==> config.mk <==
export PLATFORM = ihp-sg13g2
export DESIGN_NAME = result_bcd_conv_flat
export DESIGN_NICKNAME = d
export VERILOG_FILES = /design/src/rtl/result_bcd_conv_pkg.sv /design/src/rtl/result_bcd_conv_if.sv /design/src/rtl/result_bcd_conv_bcd_digit_adj.sv /design/src/rtl/result_bcd_conv.sv /design/src/flat_wrapper.sv
export SDC_FILE = /design/constraint.sdc
export NUM_CORES = 1
export LEC_CHECK = 0
export BUFFER_PORTS_ARGS = -buffer_cell sg13g2_buf_2
export CAP_MARGIN = 30
export CORE_ASPECT_RATIO = 0.8
export CORE_MARGIN = 20
export CORE_UTILIZATION = 40
export CTS_BUF_LIST = sg13g2_buf_4 sg13g2_buf_8 sg13g2_buf_16
export DETAILED_ROUTE_END_ITERATION = 8
export PLACE_DENSITY_LB_ADDON = 0.3
export SYNTH_ARGS = -nofsm -noshare
export SYNTH_HDL_FRONTEND = slang
export SYNTH_SLANG_ARGS = --single-unit
==> constraint.sdc <==
create_clock -name CLK -period 1.15 [get_ports CLK]
set_input_delay 0.0575 -clock CLK [delete_from_list [all_inputs] [get_ports CLK]]
set_output_delay 0.0575 -clock CLK [all_outputs]
set_load 0.05 [all_outputs]
==> src/rtl/result_bcd_conv_pkg.sv <==
// Shared constants and types for the binary-to-BCD result converter.
// State codes 2'b10/2'b11 are reserved and behave as IDLE.
package result_bcd_conv_pkg;

    localparam int unsigned DEF_WIDTH      = 8;
    localparam int unsigned DEF_DIGITS     = 3;
    localparam int unsigned BCD_ADJ_THRESH = 5;
    localparam int unsigned BCD_ADJ_ADD    = 3;

    typedef enum logic [1:0] {
        S_IDLE  = 2'b00,
        S_SHIFT = 2'b01
    } state_t;

endpackage

==> src/rtl/result_bcd_conv_if.sv <==
// Start/Busy/Done handshake and data bus between the adder datapath and the BCD converter.
interface result_bcd_conv_if #(
    parameter int unsigned WIDTH  = 8,
    parameter int unsigned DIGITS = 3
);
    logic                  Start;
    logic [WIDTH-1:0]      BinIn;
    logic                  Busy;
    logic                  Done;
    logic [4*DIGITS-1:0]   BcdOut;

    modport master (output Start, output BinIn, input Busy, input Done, input BcdOut);
    modport slave  (input Start, input BinIn, output Busy, output Done, output BcdOut);
endinterface

==> src/rtl/result_bcd_conv_bcd_digit_adj.sv <==
// Double-dabble digit correction: a BCD digit of 5 or more gets +3 before the shift.
module bcd_digit_adj
    import result_bcd_conv_pkg::*;
(
    input  logic [3:0] digit_i,
    output logic [3:0] digit_o
);

    // 4-bit add with no carry out; inputs never exceed 9 in a valid conversion
    assign digit_o = (digit_i >= 4'(BCD_ADJ_THRESH)) ? (digit_i + 4'(BCD_ADJ_ADD)) : digit_i;

endmodule

==> src/rtl/result_bcd_conv.sv <==
// Sequential double-dabble converter: captures an adder result on Start and
// produces packed BCD digits after WIDTH shift cycles, one bit per clock.
module result_bcd_conv
    import result_bcd_conv_pkg::*;
#(
    parameter int unsigned WIDTH  = DEF_WIDTH,
    parameter int unsigned DIGITS = DEF_DIGITS
) (
    input  logic             CLK,
    input  logic             RST,
    result_bcd_conv_if.slave bus
);

    localparam int unsigned BCD_W = 4 * DIGITS;
    localparam int unsigned SR_W  = BCD_W + WIDTH;
    localparam int unsigned CNT_W = $clog2(WIDTH);

    state_t             state_q;
    logic [SR_W-1:0]    sr_q;
    logic [SR_W-1:0]    sr_d;
    logic [CNT_W-1:0]   cnt_q;
    logic               busy_q;
    logic               done_q;
    logic [BCD_W-1:0]   bcd_q;
    logic [BCD_W-1:0]   adj_c;

    for (genvar g = 0; g < int'(DIGITS); g++) begin : g_adj
        bcd_digit_adj u_adj (
            .digit_i (sr_q[WIDTH + 4*g +: 4]),
            .digit_o (adj_c[4*g +: 4])
        );
    end

    // Adjusted BCD half plus binary half, shifted left; the top bit falls off
    assign sr_d = {adj_c[BCD_W-2:0], sr_q[WIDTH-1:0], 1'b0};

    always_ff @(posedge CLK or posedge RST) begin
        if (RST) begin
            state_q <= S_IDLE;
            sr_q    <= '0;
            cnt_q   <= '0;
            busy_q  <= 1'b0;
            done_q  <= 1'b0;
            bcd_q   <= '0;
        end else begin
            done_q <= 1'b0;
            case (state_q)
                S_SHIFT: begin
                    sr_q  <= sr_d;
                    cnt_q <= cnt_q + CNT_W'(1);
                    if (cnt_q == CNT_W'(WIDTH - 1)) begin
                        bcd_q   <= sr_d[SR_W-1:WIDTH];
                        done_q  <= 1'b1;
                        busy_q  <= 1'b0;
                        state_q <= S_IDLE;
                    end
                end
                default: begin
                    state_q <= S_IDLE;
                    busy_q  <= 1'b0;
                    if (bus.Start) begin
                        sr_q    <= {BCD_W'(0), bus.BinIn};
                        cnt_q   <= '0;
                        busy_q  <= 1'b1;
                        state_q <= S_SHIFT;
                    end
                end
            endcase
        end
    end

    assign bus.Busy   = busy_q;
    assign bus.Done   = done_q;
    assign bus.BcdOut = bcd_q;

endmodule
==> src/flat_wrapper.sv <==
// flat-port wrapper written by rule: the top's interface ports become plain ports
module result_bcd_conv_flat import result_bcd_conv_pkg::*;
#(
    parameter int unsigned WIDTH  = DEF_WIDTH,
    parameter int unsigned DIGITS = DEF_DIGITS
)
  (CLK, RST, bus_Start, bus_BinIn, bus_Busy, bus_Done, bus_BcdOut);
  result_bcd_conv_if #(.WIDTH(WIDTH), .DIGITS(DIGITS)) bus_i ();
  input  logic CLK;
  input  logic RST;
  input wire logic [$bits(bus_i.Start)-1:0] bus_Start;
  input wire logic [$bits(bus_i.BinIn)-1:0] bus_BinIn;
  output wire logic [$bits(bus_i.Busy)-1:0] bus_Busy;
  output wire logic [$bits(bus_i.Done)-1:0] bus_Done;
  output wire logic [$bits(bus_i.BcdOut)-1:0] bus_BcdOut;
  assign bus_i.Start = bus_Start;
  assign bus_i.BinIn = bus_BinIn;
  assign bus_Busy = bus_i.Busy;
  assign bus_Done = bus_i.Done;
  assign bus_BcdOut = bus_i.BcdOut;
  result_bcd_conv #(.WIDTH(WIDTH), .DIGITS(DIGITS)) u_core (.CLK(CLK), .RST(RST), .bus(bus_i));
endmodule
==> results of run 1 <==
tightest hold or removal path, stage by stage:
cell     delay, ns
buf_2         0.05
and2_1        0.06
a21oi_1       0.04
o21ai_1       0.05
layout make-up:
cell class              count  area, um2  area share, %
flip-flops and latches     37       1810           49.4
multi-input cells         118       1230           33.6
repair buffers             45        399           10.9
clock buffers               9        131           3.56
inverters                  13       76.2           2.08
clock inverters             3       16.3          0.445
repair_timing:
action,in CTS,in global routing
gates resized for setup,0,0
endpoints found under the setup margin,0,0
endpoints found under the hold margin,1,0
hold buffers,1,0
stage by stage:
step	instances	hold slack, ns	total power [uW]	cell area, um2
2_1_floorplan	176	0.163	4120	3210
5_1_grt	225	0.0766	5400	3670
6_report	225	0.0742	5100	3670
3_3_place_gp	212	0.232	4530	3510
3_5_place_dp	212	0.243	4550	3510
4_1_cts	225	0.0638	5150	3670
cell families (layout without fill, tap and decap cells):
| group | Yosys count | count (layout) | synth area share, % |
|---|---|---|---|
| AO/OA/AOI/OAI | 50 | 50 | 14.8 |
| XOR/XNOR | 3 | 3 | 1.36 |
| buffers and inverters | 21 | 70 | 4.98 |
| flip-flops | 37 | 37 | 56.5 |
| multiplexers | 17 | 17 | 9.62 |
| AND/OR/NAND/NOR | 48 | 48 | 12.7 |
state kept, by name, summed over array words and instances (netlist names):
register           flops
u_core.cnt_q           3
u_core.bus.Done        1
u_core.bus.BcdOut     12
u_core.bus.Busy        1
u_core.sr_q           20
placed cells by master, fill, tap and decap left out:
cell type,instances
mux2_1,17
nand3b_1,1
nand4_1,3
o21ai_1,17
inv_4,1
xnor2_1,3
nor2_1,8
and2_1,7
a22oi_1,5
a21oi_1,25
inv_1,15
buf_1,17
or2_1,3
buf_8,1
dfrbpq_1,37
dlygate4sd3_1,1
a21o_1,3
nand3_1,6
buf_2,26
buf_4,9
nand2_1,12
nor2b_1,8
per-layer routing:
metal,share of wire (%),track usage (%)
Metal5,0,0
Metal4,0.64,0
Metal3,47,8.32
Metal2,52,11.4
power groups by stage:
stage / clock (uW) / sequential (uW) / combinational (uW)
after detailed placement: 0 / 2860 / 1690
final: 586 / 2830 / 1680
after global routing: 661 / 2890 / 1850
after CTS: 606 / 2840 / 1700
after global placement: 0 / 2850 / 1670
after floorplan: 0 / 3150 / 974
how the worst max path moves through the flow:
stage	start	to	slack, ns	depth (start not counted)
global route	u_core.cnt_q[0]	u_core.bus.BcdOut[11]	0.03	4
CTS	u_core.cnt_q[0]	u_core.bus.BcdOut[9]	0.14	4
detailed placement	u_core.cnt_q[0]	u_core.bus.BcdOut[9]	0.15	4
global placement	u_core.cnt_q[0]	u_core.bus.BcdOut[11]	0.19	4
floorplan	u_core.bus.Busy	u_core.bus.BcdOut[10]	0.06	5
finish	u_core.cnt_q[0]	u_core.bus.BcdOut[11]	0.15	4
==> results.md, run 1 <==
* Num rows at 20
* Share of cells above drive strength 1 at 16.4%
* Setup ws final at about 0.15 ns
* Total CTS buffers at 9
* Core Footprint at approximately 0.0075 mm2
* Latest clock arrival within the worst-skew pair at ~0.23 ns
* Metal3 Wirelength at ~2500 um
* Critical Path, Cell by Cell: nand4_1 -> buf_1 -> a21oi_1 -> a22oi_1
* Clock Skew at 0.00547 ns
* First-pass GRT wire length at approximately 8900 um
* Data arrival, critical path at around 1.1 ns
* Die X at 140 um
* Sequential share of the synthesized area at 56.5%
* Status: completed
* Yosys warns at 1
* WP data required at between 1 and 1.5 ns
* DR vias at between 1000 and 1500
* Comb power frac at between 30 and 40%
* Clock tree sinks at 37
* Mean Syn Cell Area at between 15 and 20 um2
* WHS Path Cells at 4
* Startpoint types: flop
* Synth area leaders: dfrbpq_1, mux2_1, a21oi_1
* Antenna diode count at 0
* RSZ-0062 raised after global routing: false
* Leakage at approximately 0.26 uW
* Max Buffers Root-to-Sink at 2
* Synth top cells by count: dfrbpq_1, a21oi_1, mux2_1, o21ai_1
* Hpwl dp at a little under 4000 um
* WL Metal4 at ~34 um
* Crit path max-delay family: simple AND/OR/NAND/NOR gates
* Clk pin slew, worst setup/hold paths at ~0.040 ns
* Wl on Metal2 at about 2700 um
* Fin util at between 40% and 50%
* DRC viols at 0
* HP Start: bus_BinIn[4]
* Post-CTS Setup Bufs at 0
* Max VDD drop at roughly 13000 uV
* FILL cells at 443
* Max frequency at 995 MHz
* Sequential share of power at a little under three fifths
* Primary FF master, synth: dfrbpq_1
* Flops & latches, synth at 37
* Worst path slowest cell: nand4_1
* Initial core utilization at 42.5%
* Worst Tran Pin Value at 0.309 ns
* Post-synth top area share at roughly 57%
* Pins over their slew limit at 0
* Pin count of the biggest net entering global routing at 9
* Final Hold Fails at 0
* Library cells used by synthesis at 21
* FF-to-FF Start: u_core.cnt_q[0]
* Crit. End Element: flop
* Crit Path Max Fanout at 6
* GRT Util Overall at 4.82%
* Largest stage delay, worst path at about 0.31 ns
* Kind of critical path: flop to flop
* Tapcells at 0
* GR Overflow Total at 0
* Die area at about 0.017 mm2
* Routed Antenna Nets at 0
* Synthesized area at approximately 0.0032 mm2
* Setup violators final at 0
* Die height at 120 um
* Gpl congestion at 0.481
* P_sw at roughly 1500 uW
* Antenna violations before repair at 0
* Tmin final at between 1 and 1.5 ns
* Setup TNS at 0 ns
* Placement Setup Slack at around 0.15 ns
* Htree depth at 3
* Via density at just under 6
* Syn Nets at about 190
* I/O Buffers at 24
* WL per Instance at about 23 um
* Slew headroom at about 90%
* Crit share post-route at between 80% and 90%
* Count leader, synth: dfrbpq_1
* Bufs and invs on worst path at 1
* Clock Root Buffer: buf_4
* Mapped Cells at approximately 180
* Detailed Route WL at around 5300 um
* # nets final at 235
* Hold WC Path Type: input pin to flop
* Worst R2R End: u_core.bus.BcdOut[11]
* Top Ports at 25
* Max-fanout violation count at 0
* Number of global-route vias before repair at 1467
* Max_cap viols at 0
* Area grow syn2layout at 14.4%
* First-pass DRT Iterations at 4
* Initial DRC Count at 44
* P_int at roughly 3600 uW
* Sw Ratio at 30.2%
* Area leader, netlist: dfrbpq_1
* Clk pwr share at between 10% and 20%
* Pwr Density at between 1000 and 1500 mW/mm2
* Flop-to-flop setup slack at 0.15 ns
* Worst Hold Endpoint: u_core.sr_q[4]
* Worst reg2reg path depth at 4
* TritonCTS clock tree: built
Note: power is estimated with default switching activity, not from simulation.
==> run 2: changes to the inputs <==
--- a/config.mk
+++ b/config.mk
@@ -9,10 +9,10 @@
 export CAP_MARGIN = 30
 export CORE_ASPECT_RATIO = 0.8
 export CORE_MARGIN = 20
-export CORE_UTILIZATION = 40
+export CORE_UTILIZATION = 56
 export CTS_BUF_LIST = sg13g2_buf_4 sg13g2_buf_8 sg13g2_buf_16
 export DETAILED_ROUTE_END_ITERATION = 8
-export PLACE_DENSITY_LB_ADDON = 0.3
+export PLACE_DENSITY = 0.79
 export SYNTH_ARGS = -nofsm -noshare
 export SYNTH_HDL_FRONTEND = slang
 export SYNTH_SLANG_ARGS = --single-unit
==> results.md, run 2 (synthesis results as in run 1) <==
* Initial core utilization at 59.4% (+17 points)
* Largest Register: u_core.sr_q
* Startpoint types: flop
* Placement Setup Slack at 0.151 ns (+0.00260 ns)
* Leading cell type in the layout, fill and taps excluded: dfrbpq_1
* Antenna violations before repair at 0 (unchanged)
* Pins over their slew limit at 0 (unchanged)
* Hold WC Path Type: input pin to flop
* Antenna diode count at 0 (unchanged)
* WHS Path Cells at 3 (-1)
* Fin area at 0.00363 mm2 (-1.1%)
* WL per Instance at 24.9 um (+6.0%)
* Num rows at 17 (-15%)
* Top Ports at 25 (unchanged)
* Reg area at 0.00181 mm2 (unchanged)
* Max frequency at 997 MHz (+0.22%)
* I/O Buffers at 24 (unchanged)
* Number of global-route vias before repair at 1472 (+0.34%)
* Status: completed
* Clock tree sinks at 37 (unchanged)
* Fin util at 67.2% (+19 points)
* Max-fanout violation count at 0 (unchanged)
* Tmin final at 1.00 ns (-0.00225 ns)
* Setup TNS at 0 ns (unchanged)
* Hpwl dp at 4150 um (+5.6%)
* Critical Path Most Common Cell: buf_1
* Detailed Route WL at 5500 um (+4.1%)
* Most frequent cells in the layout: dfrbpq_1, a21oi_1, buf_2, o21ai_1, mux2_1
* GRT Util Overall at 6.14% (+1.3 points)
* # nets final at 231 (-1.7%)
* Setup ws final at 0.147 ns (+0.00225 ns)
* RSZ-0062 raised after global routing: false
* Clock Root Buffer: buf_4
* Comb power frac at 33.2% (+0.3 points)
* DR vias at 1418 (+8.6%)
* Post-CTS Setup Bufs at 0 (unchanged)
* Clk pin slew, worst setup/hold paths at 0.04 ns (about the same)
* P_sw at 1600 uW (+4.2%)
* Clock Skew at 0.00379 ns (-0.00168 ns)
* Placed cell count at 209 (-1.4%)
* Core Footprint at 0.00540 mm2 (-28%)
* Leakage at 0.134 uW (-49%)
* TritonCTS clock tree: built
* FILL cells at 250 (-44%)
* Area post-placement at 0.00348 mm2 (-0.67%)
* Share of cells above drive strength 1 at 16.3% (-0.15 points)
* Data arrival, critical path at 1.10 ns (about the same)
* Latest clock arrival within the worst-skew pair at 0.22 ns (about the same)
* Crit Path Max Fanout at 8 (+2)
* Area of the multi-input gates at 0.00123 mm2 (unchanged)
* Max_cap viols at 0 (unchanged)
* Final Hold Fails at 0 (unchanged)
* Initial DRC Count at 89 (+100%)
* Gpl congestion at 0.490 (+1.7%)
* Critical Path, Cell by Cell: buf_1 -> buf_1 -> buf_1 -> nand2_1 -> o21ai_1
* Area grow syn2layout at 13.2%
* WP data required at 1.24 ns (about the same)
* Slew headroom at 90.1% (+2.4 points)
* Kind of critical path: flop to flop
* Setup violators final at 0 (unchanged)
* Worst reg2reg path depth at 5 (+1)
* Hold_buf cts at 0 (-1)
* DRC viols at 0 (unchanged)
* Largest stage delay, worst path at 0.25 ns (-0.06 ns)
* Crit share post-route at 87.2% (-0.20 points)
* Die X at 125 um (-11%)
* Sequential share of power at 55.5% (about the same)
* Max VDD drop at 4450 uV (-66%)
* Clk pwr share at 11.3% (-0.2 points)
* First-pass DRT Iterations at 4 (unchanged)
* Die height at 108 um (-10%)
* Crit. End Element: flop
* Pin count of the biggest net entering global routing at 9 (unchanged)
* Routed Antenna Nets at 0 (unchanged)
* Worst Tran Pin Value at 0.249 ns (-0.0604 ns)
* Die area at 0.0134 mm2 (-20%)
* Pwr Density at 1420 mW/mm2 (+2.3%)
* Flip-flop count of the largest register after layout at 20 (unchanged)
* Fin cells at 221 (-1.8%)
* Tapcells at 0 (unchanged)
* Max Buffers Root-to-Sink at 2 (unchanged)
* Via density at 6.42 (+11%)
* Htree depth at 3 (unchanged)
* Worst path slowest cell: dfrbpq_1
* Total CTS buffers at 9 (unchanged)
* First-pass GRT wire length at 8960 um (+0.64%)
* P_int at 3560 uW (about the same)
* GR Overflow Total at 0 (unchanged)
* Sw Ratio at 31.1% (+0.88 points)
* PostCTS Resize Cnt at 0 (unchanged)
-- run 2: changes by cell type in the layout (fill, tap and decap cells not counted) --
cell           change
buf_1              -2
buf_2              -1
dlygate4sd3_1      -1
-- run 2: routing by layer --
metal   routed length, um  vias to the layer above  track usage (%)
Metal4                145                        0            0.223
Metal5                  0                        -                0
Metal3               2350                       36             9.03
Metal2               3000                      659             16.5
Metal1                  -                      723                -
-- run 2: final cells by class --
cell class                      count  share of cell area [%]
Timing Repair Buffer               41                    9.90
Clock buffer                        9                    3.60
Clock inverter                      3                   0.450
Inverter                           13                    2.10
Sequential cell                    37                    50.0
Multi-Input combinational cell    118                    34.0
-- run 2: power by group through the flow --
stage	clock network (uW)	logic (uW)	registers [uW]
after floorplan	0	974	3150
after global placement	0	1650	2840
after detailed placement	0	1710	2880
after CTS	596	1720	2860
after global routing	636	1870	2910
final	584	1710	2870
-- run 2: critical path: cells and delay by family (launching register included) --
family,cells,cell delay [ns]
DFF,1,0.25
buffers and inverters,3,0.51
AOI/OAI and AO/OA,1,0.05
and+or+nand+nor,1,0.07
-- run 2: path summary, 6_finish.rpt --
path | from | end | slack [ns]
worst max-delay path | u_core.bus.Busy | u_core.sr_q[6] | 0.15
worst min-delay path | bus_BinIn[0] | u_core.sr_q[0] | 0.01
worst max register to register | u_core.bus.Busy | u_core.sr_q[6] | 0.15
worst min register to register | u_core.bus.BcdOut[0] | u_core.bus.BcdOut[0] | 0.29
max in group asynchronous | RST | u_core.sr_q[16] | 0.65
min in group asynchronous | RST | u_core.sr_q[4] | 0.18
-- run 2: metrics by stage --
stage | hold slack (ns) | power, uW
after floorplan | 0.163 | 4120
after global placement | 0.236 | 4490
after detailed placement | 0.249 | 4590
after CTS | 0.0116 | 5180
after global routing | 0.0187 | 5420
final | 0.0150 | 5160
